==> src/rtl/sap_pkg.sv <==
// Shared opcodes, sequencer states and instruction helpers for the SAP-class accumulator core.
package sap_pkg;

    localparam logic [3:0] OP_NOP = 4'h0;
    localparam logic [3:0] OP_LDA = 4'h1;
    localparam logic [3:0] OP_ADD = 4'h2;
    localparam logic [3:0] OP_SUB = 4'h3;
    localparam logic [3:0] OP_STA = 4'h4;
    localparam logic [3:0] OP_LDI = 4'h5;
    localparam logic [3:0] OP_JMP = 4'h6;
    localparam logic [3:0] OP_JC  = 4'h7;
    localparam logic [3:0] OP_JZ  = 4'h8;
    localparam logic [3:0] OP_OUT = 4'hE;
    localparam logic [3:0] OP_HLT = 4'hF;

    typedef enum logic [2:0] {
        ST_IDLE = 3'd0,
        ST_LOAD = 3'd1,
        ST_T1   = 3'd2,
        ST_T2   = 3'd3,
        ST_T3   = 3'd4,
        ST_T4   = 3'd5,
        ST_T5   = 3'd6,
        ST_HALT = 3'd7
    } state_e;

    // Opcodes that go through MAR to reach RAM in T4.
    function automatic logic is_mem_op(input logic [3:0] op);
        case (op)
            OP_LDA, OP_ADD, OP_SUB, OP_STA: is_mem_op = 1'b1;
            default:                        is_mem_op = 1'b0;
        endcase
    endfunction

    // Cycles from T1 entry to the next T1 entry.
    function automatic logic [2:0] instr_len(input logic [3:0] op);
        case (op)
            OP_LDA, OP_STA: instr_len = 3'd4;
            OP_ADD, OP_SUB: instr_len = 3'd5;
            default:        instr_len = 3'd3;
        endcase
    endfunction

endpackage

==> src/rtl/sap_ram.sv <==
// Program/data RAM: one synchronous write port and one registered read port, never reset.
module sap_ram #(
    parameter int ADDR_W = 4,
    parameter int DATA_W = 8
) (
    input  logic              clk,
    input  logic              we,
    input  logic [ADDR_W-1:0] waddr,
    input  logic [DATA_W-1:0] wdata,
    input  logic [ADDR_W-1:0] raddr,
    output logic [DATA_W-1:0] rdata
);

    localparam int DEPTH = 2 ** ADDR_W;

    logic [DATA_W-1:0] mem_r [0:DEPTH-1];

    // Write lands at the edge; read data is registered for use in the following cycle.
    always_ff @(posedge clk) begin
        if (we) begin
            mem_r[waddr] <= wdata;
        end
        rdata <= mem_r[raddr];
    end

endmodule

==> src/rtl/sap_cpu_core.sv <==
// Accumulator CPU core: micro-step sequencer, datapath registers, ALU and program-load handshake.
module sap_cpu_core
    import sap_pkg::*;
#(
    parameter int DATA_W = 8,
    parameter int ADDR_W = 4
) (
    input  logic              clk,
    input  logic              rst,
    input  logic              prog_mode,
    input  logic              prog_valid,
    input  logic [DATA_W-1:0] prog_data,
    output logic              prog_ready,
    output logic              load_done,
    output logic [DATA_W-1:0] out_data,
    output logic              out_valid,
    output logic              cf,
    output logic              zf,
    output logic              halted
);

    localparam logic [ADDR_W-1:0] ADDR_ZERO = {ADDR_W{1'b0}};
    localparam logic [ADDR_W-1:0] ADDR_ONE  = {{(ADDR_W-1){1'b0}}, 1'b1};
    localparam logic [ADDR_W-1:0] ADDR_LAST = {ADDR_W{1'b1}};
    localparam logic [DATA_W-1:0] DATA_ZERO = {DATA_W{1'b0}};

    state_e            state_r;
    logic [ADDR_W-1:0] pc_r;
    logic [ADDR_W-1:0] mar_r;
    logic [ADDR_W-1:0] ptr_r;
    logic [DATA_W-1:0] ir_r;
    logic [DATA_W-1:0] a_r;
    logic [DATA_W-1:0] b_r;
    logic [DATA_W-1:0] out_data_r;
    logic              out_valid_r;
    logic              cf_r;
    logic              zf_r;
    logic              halted_r;
    logic              prog_ready_r;
    logic              load_done_r;

    logic [3:0]        opcode_s;
    logic [ADDR_W-1:0] operand_s;
    logic [DATA_W-1:0] operand_ext_s;
    logic [ADDR_W-1:0] mar_d_s;
    logic              ram_we_s;
    logic [ADDR_W-1:0] ram_waddr_s;
    logic [DATA_W-1:0] ram_wdata_s;
    logic [DATA_W-1:0] ram_rdata_s;
    logic              is_sub_s;
    logic [DATA_W-1:0] alu_b_s;
    logic [DATA_W:0]   alu_sum_s;

    assign opcode_s      = ir_r[DATA_W-1 -: 4];
    assign operand_s     = ir_r[ADDR_W-1:0];
    assign operand_ext_s = {{(DATA_W-ADDR_W){1'b0}}, operand_s};

    // Subtraction is A + ~B + 1, so carry out means "no borrow".
    assign is_sub_s  = (opcode_s == OP_SUB);
    assign alu_b_s   = is_sub_s ? ~b_r : b_r;
    assign alu_sum_s = {1'b0, a_r} + {1'b0, alu_b_s} + {{DATA_W{1'b0}}, is_sub_s};

    // Next MAR value; it also addresses the RAM so the read lands one state later.
    always_comb begin
        mar_d_s = mar_r;
        case (state_r)
            ST_T1: mar_d_s = pc_r;
            ST_T3: begin
                if (is_mem_op(opcode_s)) begin
                    mar_d_s = operand_s;
                end else begin
                    mar_d_s = mar_r;
                end
            end
            default: mar_d_s = mar_r;
        endcase
    end

    // Write port source: program loader in LOAD, accumulator store in T4.
    always_comb begin
        ram_we_s    = 1'b0;
        ram_waddr_s = ptr_r;
        ram_wdata_s = prog_data;
        case (state_r)
            ST_LOAD: ram_we_s = prog_valid & prog_ready_r;
            ST_T4: begin
                if (opcode_s == OP_STA) begin
                    ram_we_s    = 1'b1;
                    ram_waddr_s = mar_r;
                    ram_wdata_s = a_r;
                end else begin
                    ram_we_s    = 1'b0;
                end
            end
            default: ram_we_s = 1'b0;
        endcase
    end

    sap_ram #(
        .ADDR_W(ADDR_W),
        .DATA_W(DATA_W)
    ) u_ram (
        .clk  (clk),
        .we   (ram_we_s & ~rst),
        .waddr(ram_waddr_s),
        .wdata(ram_wdata_s),
        .raddr(mar_d_s),
        .rdata(ram_rdata_s)
    );

    // Sequencer, datapath registers and registered status outputs.
    always_ff @(posedge clk) begin
        if (rst) begin
            state_r      <= ST_IDLE;
            pc_r         <= ADDR_ZERO;
            mar_r        <= ADDR_ZERO;
            ptr_r        <= ADDR_ZERO;
            ir_r         <= DATA_ZERO;
            a_r          <= DATA_ZERO;
            b_r          <= DATA_ZERO;
            out_data_r   <= DATA_ZERO;
            out_valid_r  <= 1'b0;
            cf_r         <= 1'b0;
            zf_r         <= 1'b0;
            halted_r     <= 1'b0;
            prog_ready_r <= 1'b0;
            load_done_r  <= 1'b0;
        end else begin
            out_valid_r <= 1'b0;
            mar_r       <= mar_d_s;
            case (state_r)
                ST_IDLE: begin
                    if (prog_mode) begin
                        state_r      <= ST_LOAD;
                        ptr_r        <= ADDR_ZERO;
                        prog_ready_r <= 1'b1;
                    end else begin
                        state_r <= ST_T1;
                    end
                end
                ST_LOAD: begin
                    if (!prog_mode) begin
                        state_r      <= ST_T1;
                        pc_r         <= ADDR_ZERO;
                        ptr_r        <= ADDR_ZERO;
                        ir_r         <= DATA_ZERO;
                        a_r          <= DATA_ZERO;
                        b_r          <= DATA_ZERO;
                        cf_r         <= 1'b0;
                        zf_r         <= 1'b0;
                        prog_ready_r <= 1'b0;
                        load_done_r  <= 1'b0;
                    end else if (prog_valid && prog_ready_r) begin
                        ptr_r <= ptr_r + ADDR_ONE;
                        if (ptr_r == ADDR_LAST) begin
                            load_done_r  <= 1'b1;
                            prog_ready_r <= 1'b0;
                        end
                    end
                end
                ST_T1: state_r <= ST_T2;
                ST_T2: begin
                    ir_r    <= ram_rdata_s;
                    pc_r    <= pc_r + ADDR_ONE;
                    state_r <= ST_T3;
                end
                ST_T3: begin
                    state_r <= ST_T1;
                    case (opcode_s)
                        OP_LDA, OP_ADD, OP_SUB, OP_STA: state_r <= ST_T4;
                        OP_LDI: a_r <= operand_ext_s;
                        OP_JMP: pc_r <= operand_s;
                        OP_JC: begin
                            if (cf_r) begin
                                pc_r <= operand_s;
                            end
                        end
                        OP_JZ: begin
                            if (zf_r) begin
                                pc_r <= operand_s;
                            end
                        end
                        OP_OUT: begin
                            out_data_r  <= a_r;
                            out_valid_r <= 1'b1;
                        end
                        OP_HLT: begin
                            halted_r <= 1'b1;
                            state_r  <= ST_HALT;
                        end
                        default: state_r <= ST_T1;
                    endcase
                end
                ST_T4: begin
                    case (opcode_s)
                        OP_LDA: begin
                            a_r     <= ram_rdata_s;
                            state_r <= ST_T1;
                        end
                        OP_ADD, OP_SUB: begin
                            b_r     <= ram_rdata_s;
                            state_r <= ST_T5;
                        end
                        default: state_r <= ST_T1;
                    endcase
                end
                ST_T5: begin
                    a_r     <= alu_sum_s[DATA_W-1:0];
                    cf_r    <= alu_sum_s[DATA_W];
                    zf_r    <= (alu_sum_s[DATA_W-1:0] == DATA_ZERO);
                    state_r <= ST_T1;
                end
                ST_HALT: begin
                    if (prog_mode) begin
                        state_r      <= ST_LOAD;
                        ptr_r        <= ADDR_ZERO;
                        prog_ready_r <= 1'b1;
                        load_done_r  <= 1'b0;
                        halted_r     <= 1'b0;
                    end
                end
                default: state_r <= ST_IDLE;
            endcase
        end
    end

    assign prog_ready = prog_ready_r;
    assign load_done  = load_done_r;
    assign out_data   = out_data_r;
    assign out_valid  = out_valid_r;
    assign cf         = cf_r;
    assign zf         = zf_r;
    assign halted     = halted_r;

endmodule

==> config.mk <==
export PLATFORM = asap7
export DESIGN_NAME = sap_cpu_core
export DESIGN_NICKNAME = d
export VERILOG_FILES = /design/src/rtl/sap_pkg.sv /design/src/rtl/sap_ram.sv /design/src/rtl/sap_cpu_core.sv
export SDC_FILE = /design/constraint.sdc
export NUM_CORES = 1
export LEC_CHECK = 0
export BUFFER_PORTS_ARGS = -buffer_cell BUFx2_ASAP7_75t_R
export CAP_MARGIN = 5
export CORE_MARGIN = 0.5
export CORE_UTILIZATION = 48
export CORNER = WC
export CTS_CLUSTER_SIZE = 30
export DETAILED_ROUTE_END_ITERATION = 7
export GPL_TIMING_DRIVEN = 1
export PLACE_DENSITY = 0.78
export REMOVE_ABC_BUFFERS = 1
export SETUP_SLACK_MARGIN = 50.0
export SLEW_MARGIN = 20
export SYNTH_ARGS = -nofsm -noshare
export SYNTH_HDL_FRONTEND = slang
export SYNTH_SLANG_ARGS = --single-unit
==> constraint.sdc <==
# times in ps, capacitances in fF
create_clock -name clk -period 730 [get_ports clk]
set_clock_uncertainty 15 [all_clocks]
set_input_delay 73 -clock clk [delete_from_list [all_inputs] [get_ports clk]]
set_output_delay 73 -clock clk [all_outputs]
set_load 1 [all_outputs]
Yosys cells after proc, flatten, opt, wreduce, memory -nomap -nowiden
Memories as Yosys holds them, arrays and structs flattened. A register that Yosys moved wholly into a read port is not among the register bits. Index checks and enable logic that the tools add are counted.

Flip-flop bits (word level): 53. RAM bits: 128. Memories: 1.

$add $sub $neg: 4. Equality and inequality tests: 30. Multiplexer cells: 51. Bitwise gates (word level): 5. Reduce and logical (&&, ||, !) cells: 26.

Memory list: u_ram.mem_r (words 16, width 8, rd ports 1, clocked after memory_dff 1, wr ports 1, RTL line sap_ram.sv:16) `logic [DATA_W-1:0] mem_r [0:DEPTH-1];`.

Operator list (number): $mux 8 (7); $mux 4 (9); $pmux 8 s2 (2); $pmux 8 s4 (1); $pmux 3 s8 (1); $pmux 4 s3 (2); $eq 4x3->1 const B (4); $eq 4x4->1 const B (4); $mux 1 (16); $pmux 4 s2 (2); $eq 3x3->1 const B (4); $ne 3x3->1 const B (4); $pmux 1 s2 (6); $reduce_and 4->1 (3); $reduce_bool 2->1 (6); $add 8x8->9 (1); $add 9x1->9 (1); $mux 3 (3); $reduce_and 3->1 (3); $add 4x1->4 const B (2); $eq 4x2->1 const B (2); $logic_not 8->1 (1); $ne 2x1->1 const B (4); $not 8->8 (1); 17 further kinds (27).

Longest topological paths before layout
Gate-level depths: netlist (run 1).

Depth in word-level cells: 6. Mapped depth: 13.

By module
From an unflattened synthesis (run 1), not the netlist that was laid out.

Cell total of the unflattened synthesis: 1182. Area total of the unflattened synthesis: 149.489 µm².

Modules (own cells, without submodules): sap_ram (instances 1, cells each 708, area each 94.508 µm²); sap_cpu_core (instances 1, cells each 474, area each 54.981 µm²).

Worst setup path before layout (run 1)
OpenSTA, ideal clock, no wires.

Path type: flip-flop to flip-flop. From: register ir_r[7]. To: register a_r[6]. Library setup time: 28.3 ps. Arrival time: 720.8 ps. Data required time: 686.7 ps. Setup slack: -34.1 ps. Stages on the path, launching flop included: 13. Path buffers: 2. Period minus slack after synthesis: 764.1 ps. Path through: DFFHQNx1 > INVx2 > OR4x1 > BUFx2 > BUFx2 > XNOR2x2 > FAx1 > OR2x2 > AO221x1 > AO33x2 > OR4x1 > OAI22x1 > OA21x2.

Word-level cells in the longest chain between the ends: 5.

Ends and longest elaborated chain: start: declaration (RTL line sap_cpu_core.sv:31) `logic [DATA_W-1:0] ir_r;`; start signal: assignment (RTL line sap_cpu_core.sv:163) `ir_r <= ram_rdata_s;`; $eq 4x2->1 (RTL line sap_cpu_core.sv:59) `assign is_sub_s = (opcode_s == OP_SUB);`; $mux 8 (RTL line sap_cpu_core.sv:60) `assign alu_b_s = is_sub_s ? ~b_r : b_r;`; $add 8x8->9 (RTL line sap_cpu_core.sv:61) `assign alu_sum_s = {1'b0, a_r} + {1'b0, alu_b_s} + {{DATA_W{1'b0}}, is_sub_s};`; $add 9x1->9 (RTL line sap_cpu_core.sv:61); $pmux 8 s4 (RTL line sap_cpu_core.sv:131) `case (state_r)`; end signal: assignment (RTL line sap_cpu_core.sv:171) `OP_LDI: a_r <= operand_ext_s;`; end signal: assignment (RTL line sap_cpu_core.sv:197) `a_r <= ram_rdata_s;`; end signal: assignment (RTL line sap_cpu_core.sv:208) `a_r <= alu_sum_s[DATA_W-1:0];`; end: declaration (RTL line sap_cpu_core.sv:32) `logic [DATA_W-1:0] a_r;`.

Parallel ways exist; a longest one is shown, timed or not. A chain may end at the register's enable or synchronous reset.

Worst setup path after layout (run 1)
From: register state_r[2]. To: memory u_ram.mem_r[4][0].

Word-level cells in the longest chain between the ends: 5.

Ends and longest elaborated chain: start: declaration (RTL line sap_cpu_core.sv:27) `state_e state_r;`; start signal: assignment (RTL line sap_cpu_core.sv:114) `state_r <= ST_IDLE;`; start signal: assignment (RTL line sap_cpu_core.sv:134) `state_r <= ST_LOAD;`; start signal: assignment (RTL line sap_cpu_core.sv:138) `state_r <= ST_T1;`; $eq 3x3->1 or $eq 3x1->1 (tied branches) (RTL line sap_cpu_core.sv:84) `case (state_r)`; $pmux 1 s2 (RTL line sap_cpu_core.sv:84); $and 1x1->1 (RTL line sap_cpu_core.sv:104) `.we (ram_we_s & ~rst),`; $mux 1 (RTL line sap_ram.sv:20) `if (we) begin`; $mux 1 (implied by the code) (RTL line sap_ram.sv:21) `mem_r[waddr] <= wdata;`; end: declaration (RTL line sap_ram.sv:16).

Parallel ways exist; a longest one is shown, timed or not.

==> results.json, run 1 <==
{
  "path_clk_slew_ps": 29,
  "yosysTopAreaCell": "DFFHQNx1",
  "yosysMostFrequentCell": "DFFHQNx1",
  "worstSetupStartpoint": "state_r[2]",
  "cap_violations": 0,
  "cts_root_buf": "BUFx4",
  "wl_m3_mm": 1.560,
  "min_from": "prog_mode",
  "dpl.hpwl_mm": 2.040,
  "path_delay_family": "simple AND/OR/NAND/NOR gates",
  "worstHoldPathType": "primary input to register",
  "worst_pin_slew_ps": 229.1,
  "drt-vias-per-instance": 7.933,
  "cts_made_buffers": 17,
  "status": "finished, final reports clean",
  "clk_latency_ps": 132,
  "post-route-period-util_pct": 94.55,
  "drive_above_1_share_pct": 41.90,
  "core.rowCount": 65,
  "reg2reg_slack_ps": 40,
  "grt_pass1_wl_mm": 4.725,
  "start_util_pct": 48.37,
  "drtAntennaViolNets": 0,
  "cp.required_ps": 820,
  "ys_seq_area_share_pct": 36.99,
  "finalSetupViolations": 0,
  "slew_violations": 0,
  "end_kind": "register",
  "clockBufferDepth": 2,
  "r2r_cells": 7,
  "num_vias": 10138,
  "drt-total-wl_mm": 3.049,
  "place_congestion": 0.5713,
  "leakage_nw": 2251,
  "dp_slack_ps": 48.78,
  "drc": 0,
  "syn_avg_cell_area_um2": 0.1273,
  "critPathLaunchType": "register",
  "ioPinCount": 26,
  "worstPathCellList": "INVx2 > AND4x1 > NAND2x1 > AO21x1 > AND3x1 > NAND2x1 > OA21x2",
  "synthArstFlopShare_pct": 0,
  "worstHoldEndpoint": "load_done",
  "dr.pass1.iters": 4,
  "relSlewSlack_pct": 28.40,
  "final_cells": 1278,
  "placed_area_um2": 148.0,
  "r2r-end": "u_ram.mem_r[4][0]",
  "syn-cell-area_um2": 149.0,
  "fp.dieW_um": 18.62,
  "num-nets-final": 1148,
  "ir_drop_uv": 2109,
  "setup_ws_ps": 39.80,
  "synth_top_area_share_pct": 36.99,
  "worst_path_most_repeated_cell": "NAND2x1",
  "whs_path_depth": 3,
  "dp_cells": 1241,
  "h-tree-depth": 4,
  "area_delta_synth_final_pct": 4.502,
  "diodes": 0,
  "grt_pass1_vias": 8945,
  "ys_types": 43,
  "wl_m4_um": 255,
  "grt_max_degree": 66,
  "wl_per_cell_um": 2.386,
  "die_area_um2": 346.6,
  "groute.usage.overall_pct": 10.79,
  "synthTopCellsByArea": "DFFHQNx1 37%, OA21x2 11%, NAND2x1 9.9%",
  "hold_violations": 0,
  "ys_seq_elements": 189,
  "wirelength_m2_mm": 1.194,
  "critPathBufInv": 1,
  "finalCriticalPeriod_ps": 690.2,
  "overflow": 0,
  "cp_max_fo": 16,
  "drtIter0Drc": 261,
  "design_area_um2": 155.7,
  "powerDensity_mw_per_mm2": 3342,
  "yosys-top-cells-count": "189 x DFFHQNx1, 169 x NAND2x1, 156 x OA21x2",
  "coreArea_um2": 308.0,
  "die_h_um": 18.62,
  "cp.arrival_ps": 781,
  "cts.sinks": 189,
  "n_fill_cell": 1439,
  "crit_slowest_cell": "NAND2x1",
  "synthFlopType": "DFFHQNx1",
  "postSynthCellCount": 1170,
  "cts_tree": "done",
  "yosysWarnings": 1,
  "max_freq_mhz": 1449,
  "max_stage_delay_ps": 122,
  "rsz0062_at_grt": "true",
  "path_class": "register to register",
  "io_buffer_count": 25,
  "reg2reg_from": "state_r[2]"
}
[routing by layer]
layer	track usage (%)	share of wire, %	vias to the layer above
M1	-	-	3915
M2	25.71	39	5599
M3	22.69	51	576
M4	1.991	8.4	46
M5	1.742	1.2	2
M6	0	0	0
M7	0	0	-
[power breakdown]
part           switching, mW  internal [mW]  leakage, nW
logic                 0.0302         0.0255         1560
registers            0.00880          0.255          590
clock network          0.109         0.0899          105
[worst max path at each step]
| stage | cells after the start | to | slack (ps) |
|---|---|---|---|
| after global placement | 10 | a_r[6] | 59 |
| final | 7 | u_ram.mem_r[4][0] | 40 |
| after CTS | 7 | u_ram.mem_r[2][7] | 56 |
| after floorplan | 8 | u_ram.rdata[0] | -82 |
| after detailed placement | 10 | a_r[6] | 49 |
| after global routing | 7 | u_ram.mem_r[2][6] | 22 |
[metrics by stage]
stage / setup TNS [ps] / power [mW] / hold WS, ps / utilization (%)
finish: 0 / 0.5203 / 7.271 / 50.55
global route: 0 / 0.5307 / 4.817 / 50.55
CTS: 0 / 0.5204 / 5.975 / 50.43
detailed placement: 0 / 0.3294 / 77.70 / 48.04
global placement: 0 / 0.3292 / 78.69 / 48.04
floorplan: -838.6 / 0.3172 / 49.32 / -
[what timing repair did]
action                     in CTS  in global routing
gates resized for setup         1                  2
hold buffers                    1                  0
hold endpoints to repair        5                  0
cloned                          0                  0
setup buffers                   0                  4
setup endpoints to repair       2                 79
pin swaps                       0                  2
[layout by cell type, fill, tap and decap left out, types with 15 or more instances in the layout]
| cell type | instances |
|---|---|
| OA21x2 | 156 |
| AO21x1 | 54 |
| AND3x1 | 22 |
| AND2x2 | 130 |
| OA211x2 | 40 |
| NOR2x1 | 35 |
| DFFHQNx1 | 189 |
| OR2x2 | 20 |
| NAND2x1 | 169 |
| XNOR2x2 | 15 |
| BUFx10 | 16 |
| INVx1 | 50 |
| BUFx2 | 45 |
| OR3x1 | 61 |
[worst reg2reg max path: stages (launching register included)]
cell and delay, ps:
DFFHQNx1 121, INVx2 57, AND4x1 108, NAND2x1 61, AO21x1 56, AND3x1 55, NAND2x1 122, OA21x2 71
[logic make-up (layout without fill, tap and decap cells)]
logic type | count (synthesis) | in the layout | synth area share, %
simple gates | 467 | 467 | 27.88
compound gates | 330 | 330 | 25.00
flops | 189 | 189 | 36.99
buf+inv | 155 | 133 | 7.017
xor+xnor | 26 | 26 | 2.799
fa+ha+maj | 3 | 3 | 0.3132
[state kept, by name, summed over array words and instances, names as in the netlist, 8 cells and up]
register	count
out_data	8
ir_r	8
u_ram.rdata	8
b_r	8
u_ram.mem_r	128
a_r	8
[area by class of cell]
cell class	instances	area, um^2	area share [%]
repair buffers	47	3.572	2.294
clock buffers	17	3.368	2.163
flip-flops and latches	189	55.11	35.40
clock inverters	15	3.907	2.510
multi-input cells	826	83.50	53.63
well taps	130	3.791	2.435
inverters	54	2.435	1.564
(Power assumes the default switching activity.)
==> run 2, diff against run 1 <==
--- a/config.mk
+++ b/config.mk
@@ -7,13 +7,15 @@
 export LEC_CHECK = 0
 export BUFFER_PORTS_ARGS = -buffer_cell BUFx2_ASAP7_75t_R
 export CAP_MARGIN = 5
+export CELL_PAD_IN_SITES_DETAIL_PLACEMENT = 1
+export CELL_PAD_IN_SITES_GLOBAL_PLACEMENT = 2
 export CORE_MARGIN = 0.5
-export CORE_UTILIZATION = 48
+export CORE_UTILIZATION = 38
 export CORNER = WC
 export CTS_CLUSTER_SIZE = 30
 export DETAILED_ROUTE_END_ITERATION = 7
 export GPL_TIMING_DRIVEN = 1
-export PLACE_DENSITY = 0.78
+export PLACE_DENSITY = 0.87
 export REMOVE_ABC_BUFFERS = 1
 export SETUP_SLACK_MARGIN = 50.0
 export SLEW_MARGIN = 20
==> run 2 against run 1 <==
Fmax is 2.8% higher; flip-flop and latch count stayed put; first-iteration DRC count is 0.38% lower; sequential power hardly changed; clock-buffer cell count is 1 higher; final cell count is 1.8% higher.
==> results.json, run 2 (synthesized netlist as in run 1, its figures left out) <==
{
  "hold_ws_ps": 28.28,
  "grt_pass1_vias": 9509,
  "slew_violations": 0,
  "drive_above_1_share_pct": 42.25,
  "mostFrequentLayoutCells": "189 x DFFHQNx1, 168 x NAND2x1, 156 x OA21x2",
  "grt.m2_usage_pct": 21.86,
  "reg2reg_from": "ir_r[4]",
  "die_area_um2": 432.6,
  "place_congestion": 0.5631,
  "overflow": 0,
  "cts_tree": "done",
  "whs_path_depth": 4,
  "postCtsSetupRepairBufs": 0,
  "dr.pass1.iters": 4,
  "cap_violations": 0,
  "seqPwrFrac_pct": 50.3,
  "clk_latency_ps": 132,
  "path_class": "register to register",
  "start_util_pct": 38.35,
  "placed_area_um2": 149.3,
  "cts.sinks": 189,
  "critPathLaunchType": "register",
  "finalCriticalPeriod_ps": 671.6,
  "post-route-period-util_pct": 92.00,
  "hold_violations": 0,
  "rsz0062_at_grt": "false",
  "largest_reg_flops": 128,
  "num-nets-final": 1156,
  "clkPwrFrac_pct": 38.6,
  "path_clk_slew_ps": 29,
  "finalSetupViolations": 0,
  "comb_power_share_pct": 11.0,
  "r2r-end": "u_ram.rdata[2]",
  "totalPowerFinal_uw": 526.0,
  "grt_pass1_wl_mm": 5.083,
  "groute.usage.overall_pct": 9.279,
  "grt_max_degree": 66,
  "area_delta_synth_final_pct": 5.363,
  "h-tree-depth": 4,
  "final_cells": 1301,
  "diodes": 0,
  "ioPinCount": 26,
  "min_from": "rst",
  "fin_util_pct": 40.41,
  "grt_use_m4_pct": 1.876,
  "drt-total-wl_mm": 3.246,
  "drtIter0Drc": 260,
  "powerDensity_mw_per_mm2": 3351,
  "cp_max_fo": 65,
  "regMostFlops": "u_ram.mem_r",
  "dp_slack_ps": 65.30,
  "drtAntennaViolNets": 0,
  "crit_end": "u_ram.rdata[2]",
  "status": "finished, final reports clean",
  "setup_tns_ps": 0,
  "max_stage_delay_ps": 83,
  "crit_slowest_cell": "DFFHQNx1",
  "dp_cells": 1267,
  "cts_root_buf": "BUFx4",
  "clockBufferDepth": 2,
  "grt-busiest-layer": "M2",
  "setup_ws_ps": 58.40,
  "cts_made_buffers": 17,
  "p_int_uw": 379.3,
  "drt-vias-per-instance": 7.851,
  "drc": 0,
  "core.rowCount": 73,
  "switching_share_pct": 27.45,
  "fp.dieW_um": 20.80,
  "cp.required_ps": 820,
  "relSlewSlack_pct": 27.66,
  "reg2reg_slack_ps": 58,
  "final_common_cell": "DFFHQNx1",
  "design_area_um2": 157.0,
  "p_switching_uw": 144.4,
  "worstSetupStartpoint": "ir_r[4]",
  "max_freq_mhz": 1489,
  "end_kind": "register",
  "worst_pin_slew_ps": 231.5,
  "die_h_um": 20.80,
  "io_buffer_count": 25,
  "r2r_cells": 10,
  "ir_drop_uv": 1465,
  "cp.arrival_ps": 761,
  "coreArea_um2": 388.5,
  "worstHoldPathType": "primary input to register",
  "worstPathCellList": "BUFx2 > NAND2x2 > XNOR2x2 > AND4x1 > OR4x1 > BUFx6f > AND2x2 > OA33x2 > OA211x2 > AOI211x1",
  "num_vias": 10214,
  "wl_per_cell_um": 2.495,
  "leakage_nw": 2275,
  "dpl.hpwl_mm": 2.261,
  "globalRoutem3Util_pct": 19.44
}
-- run 2: cell types whose count changed in the layout (fill, tap and decap cells not counted), moves of 2 or more --
cell,before,now
BUFx3,0,2
BUFx2,45,49
BUFx6f,2,4
INVx6,3,1
-- run 2: layout make-up --
type | instances | area, um^2
timing repair buffer | 55 | 4.330
multi-input combinational | 826 | 83.60
clock inverter | 13 | 3.426
clock buffer | 18 | 3.805
fill | 2331 | 231.5
inverter | 54 | 2.435
tap | 146 | 4.257
sequential | 189 | 55.11
-- run 2: power groups by stage --
stage | clock, mW | sequential (mW) | combinational (mW)
final | 0.203 | 0.265 | 0.0580
after global placement | 0 | 0.274 | 0.0572
after CTS | 0.206 | 0.265 | 0.0579
after global routing | 0.213 | 0.265 | 0.0611
after floorplan | 0 | 0.273 | 0.0442
after detailed placement | 0 | 0.273 | 0.0576
-- run 2: worst min path at each step --
stage                           to  slack, ps
after floorplan           ptr_r[1]         49
after global placement      halted         76
after detailed placement    halted         79
after CTS                 ptr_r[1]          1
after global routing      ptr_r[1]         22
final                     ptr_r[1]         28
-- run 2: worst max-delay path: cells and delay by family, from the launching register on --
family	cells	cell delay, ps
XOR/XNOR	1	73
buffers and inverters	2	97
flip-flops	1	83
AND/OR/NAND/NOR	4	188
AO/OA/AOI/OAI	3	142
-- run 2: metal layers --
metal,wire (um),up-vias
M1,-,3930
M4,185,47
M3,1669,379
M7,0,-
M6,0,0
M2,1350,5856
M5,39,2
-- run 2: timing repair --
item | 4_1_cts | 5_1_grt
hold endpoints to repair | 7 | 2
gates resized for setup | 0 | 5
hold buffers | 1 | 2
endpoints found under the setup margin | 0 | 17
==> run 3, diff against run 2 <==
--- a/config.mk
+++ b/config.mk
@@ -9,9 +9,11 @@
 export CAP_MARGIN = 5
 export CELL_PAD_IN_SITES_DETAIL_PLACEMENT = 1
 export CELL_PAD_IN_SITES_GLOBAL_PLACEMENT = 2
+export CORE_ASPECT_RATIO = 1.75
 export CORE_MARGIN = 0.5
 export CORE_UTILIZATION = 38
 export CORNER = WC
+export CTS_CLUSTER_DIAMETER = 40
 export CTS_CLUSTER_SIZE = 30
 export DETAILED_ROUTE_END_ITERATION = 7
 export GPL_TIMING_DRIVEN = 1
==> run 3 against run 2 <==
Utilization rose by 0.79 points; total power is 11% higher; critical path depth unchanged; combinational power about the same; sequential power about the same; clock power up 29%; register-to-register slack better by 3 ps; setup slack better by 2.6 ps; wire length up 3.0%; fmax rose by 0.38%; final cell count up 4.2%; critical path type unchanged; critical endpoint is now a_r[6]; largest cell class unchanged.
==> results.json, run 3 (synthesized netlist as in run 1, its figures left out) <==
{
  "ff_latch_area_um2": 55.11,
  "ioPinCount": 26,
  "die_area_um2": 434.2,
  "cts.sinks": 189,
  "clk_latency_ps": 118,
  "mostFrequentLayoutCells": "189 x DFFHQNx1, 169 x NAND2x1, 156 x OA21x2",
  "relSlewSlack_pct": 25.86,
  "totalPowerFinal_uw": 584.3,
  "regMostFlops": "u_ram.mem_r",
  "final_cells": 1355,
  "wl_m3_mm": 1.995,
  "io_buffer_count": 25,
  "drive_above_1_share_pct": 42.48,
  "core.rowCount": 96,
  "cp.required_ps": 805,
  "drtAntennaViolNets": 0,
  "wl_m4_um": 121,
  "post-route-period-util_pct": 91.65,
  "finalCriticalPeriod_ps": 669.0,
  "fp.dieW_um": 15.97,
  "hold_violations": 0,
  "placed_area_um2": 150.9,
  "cts_made_buffers": 17,
  "cp_max_fo": 6,
  "path_clk_slew_ps": 22,
  "wirelength_m2_mm": 1.157,
  "end_kind": "register",
  "die_h_um": 27.19,
  "path_class": "register to register",
  "critPathLaunchType": "register",
  "crit_slowest_cell": "DFFHQNx1",
  "grt_pass1_wl_mm": 5.160,
  "ir_drop_uv": 2036,
  "powerDensity_mw_per_mm2": 3672,
  "hold_ws_ps": 19.31,
  "drc": 0,
  "cp.arrival_ps": 744,
  "num-nets-final": 1165,
  "max_stage_delay_ps": 90,
  "multi_input_area_um2": 83.41,
  "cts_tree": "done",
  "leakage_nw": 2333,
  "start_util_pct": 38.56,
  "slew_violations": 0,
  "area_delta_synth_final_pct": 6.822,
  "rsz0062_at_grt": "true",
  "cap_violations": 0,
  "h-tree-depth": 4,
  "drtIter0Drc": 213,
  "overflow": 0,
  "diodes": 0,
  "clockBufferDepth": 2,
  "num_vias": 10032,
  "worst_path_most_repeated_cell": "OR4x1",
  "design_area_um2": 159.1,
  "largest_reg_flops": 128,
  "drt-vias-per-instance": 7.404,
  "place_congestion": 0.5842,
  "wl_per_cell_um": 2.467,
  "grt_pass1_vias": 9645,
  "cts_root_buf": "BUFx8",
  "status": "finished, final reports clean",
  "coreArea_um2": 386.3,
  "dr.pass1.iters": 4,
  "dp_cells": 1319,
  "final_common_cell": "DFFHQNx1",
  "setup_tns_ps": 0,
  "grt_max_degree": 66,
  "dpl.hpwl_mm": 2.457,
  "worstHoldPathType": "primary input to register",
  "drt-total-wl_mm": 3.343,
  "n_fill_cell": 2304,
  "worst_pin_slew_ps": 237.2,
  "finalSetupViolations": 0,
  "max_freq_mhz": 1495,
  "groute.usage.overall_pct": 9.393,
  "worstPathCellList": "INVx2 > OR4x1 > XNOR2x2 > FAx1 > OR2x2 > AO221x1 > AO33x2 > OR4x1 > OAI22x1 > OA21x2"
}
-- run 3: changes by cell type in the layout (fill, tap and decap cells not counted), moves of 3 or more --
cell	change
CKINVDCx8	-3
BUFx4f	+4
BUFx16f	+16
BUFx2	+11
BUFx10	-14
-- run 3: final timing paths --
check             startpoint     end  slack, ps  cells past startpoint
setup reg to reg     ir_r[7]  a_r[6]         61                     10
hold / removal           rst  b_r[3]         19                      3
setup / recovery     ir_r[7]  a_r[6]         61                     10
hold reg to reg       halted  halted         77                      1
-- run 3: final cells by class --
cell class                 instances  share of cell area, %
clock buffer                      25                  4.379
multi-input combinational        826                  52.41
sequential                       189                  34.63
clock inverter                     5                 0.4306
tap                              192                  3.518
timing repair buffer              64                  3.097
inverter                          54                  1.530
-- run 3: what timing repair did --
item / in CTS / in global routing
setup buffers: 0 / 3
endpoints found under the hold margin: 5 / 0
endpoints found under the setup margin: 0 / 3
resized for setup: 0 / 1
hold buffers: 1 / 0
-- run 3: stage by stage --
stage	utilization [%]	setup slack, ps
floorplan	-	-81.70
global placement	39.07	75.01
detailed placement	39.07	66.65
CTS	41.07	64.10
global route	41.19	48.93
finish	41.19	60.97
-- run 3: power by group --
| part | switching, mW | total (mW) | internal [mW] |
|---|---|---|---|
| Clock | 0.0986 | 0.261 | 0.162 |
| Sequential | 0.00859 | 0.266 | 0.256 |
| Combinational | 0.0304 | 0.0580 | 0.0260 |
| Total | 0.138 | 0.584 | 0.444 |
-- run 3: routing by layer --
metal	GRT usage (%)	up-vias	share of wire, %
M1	-	3947	-
M2	17.68	5764	35
M3	23.22	278	60
M4	1.649	43	3.6
M5	2.145	0	2.1
M6	0	0	0
M7	0	-	0
-- run 3: critical path: cells and delay by family, from the launching register on --
kind	cells	cell delay, ps
AOI/OAI and AO/OA	4	204
and+or+nand+nor	3	202
DFF	1	90
adders and majority gates	1	47
buffers and inverters	1	29
xor gates and xnor gates	1	57
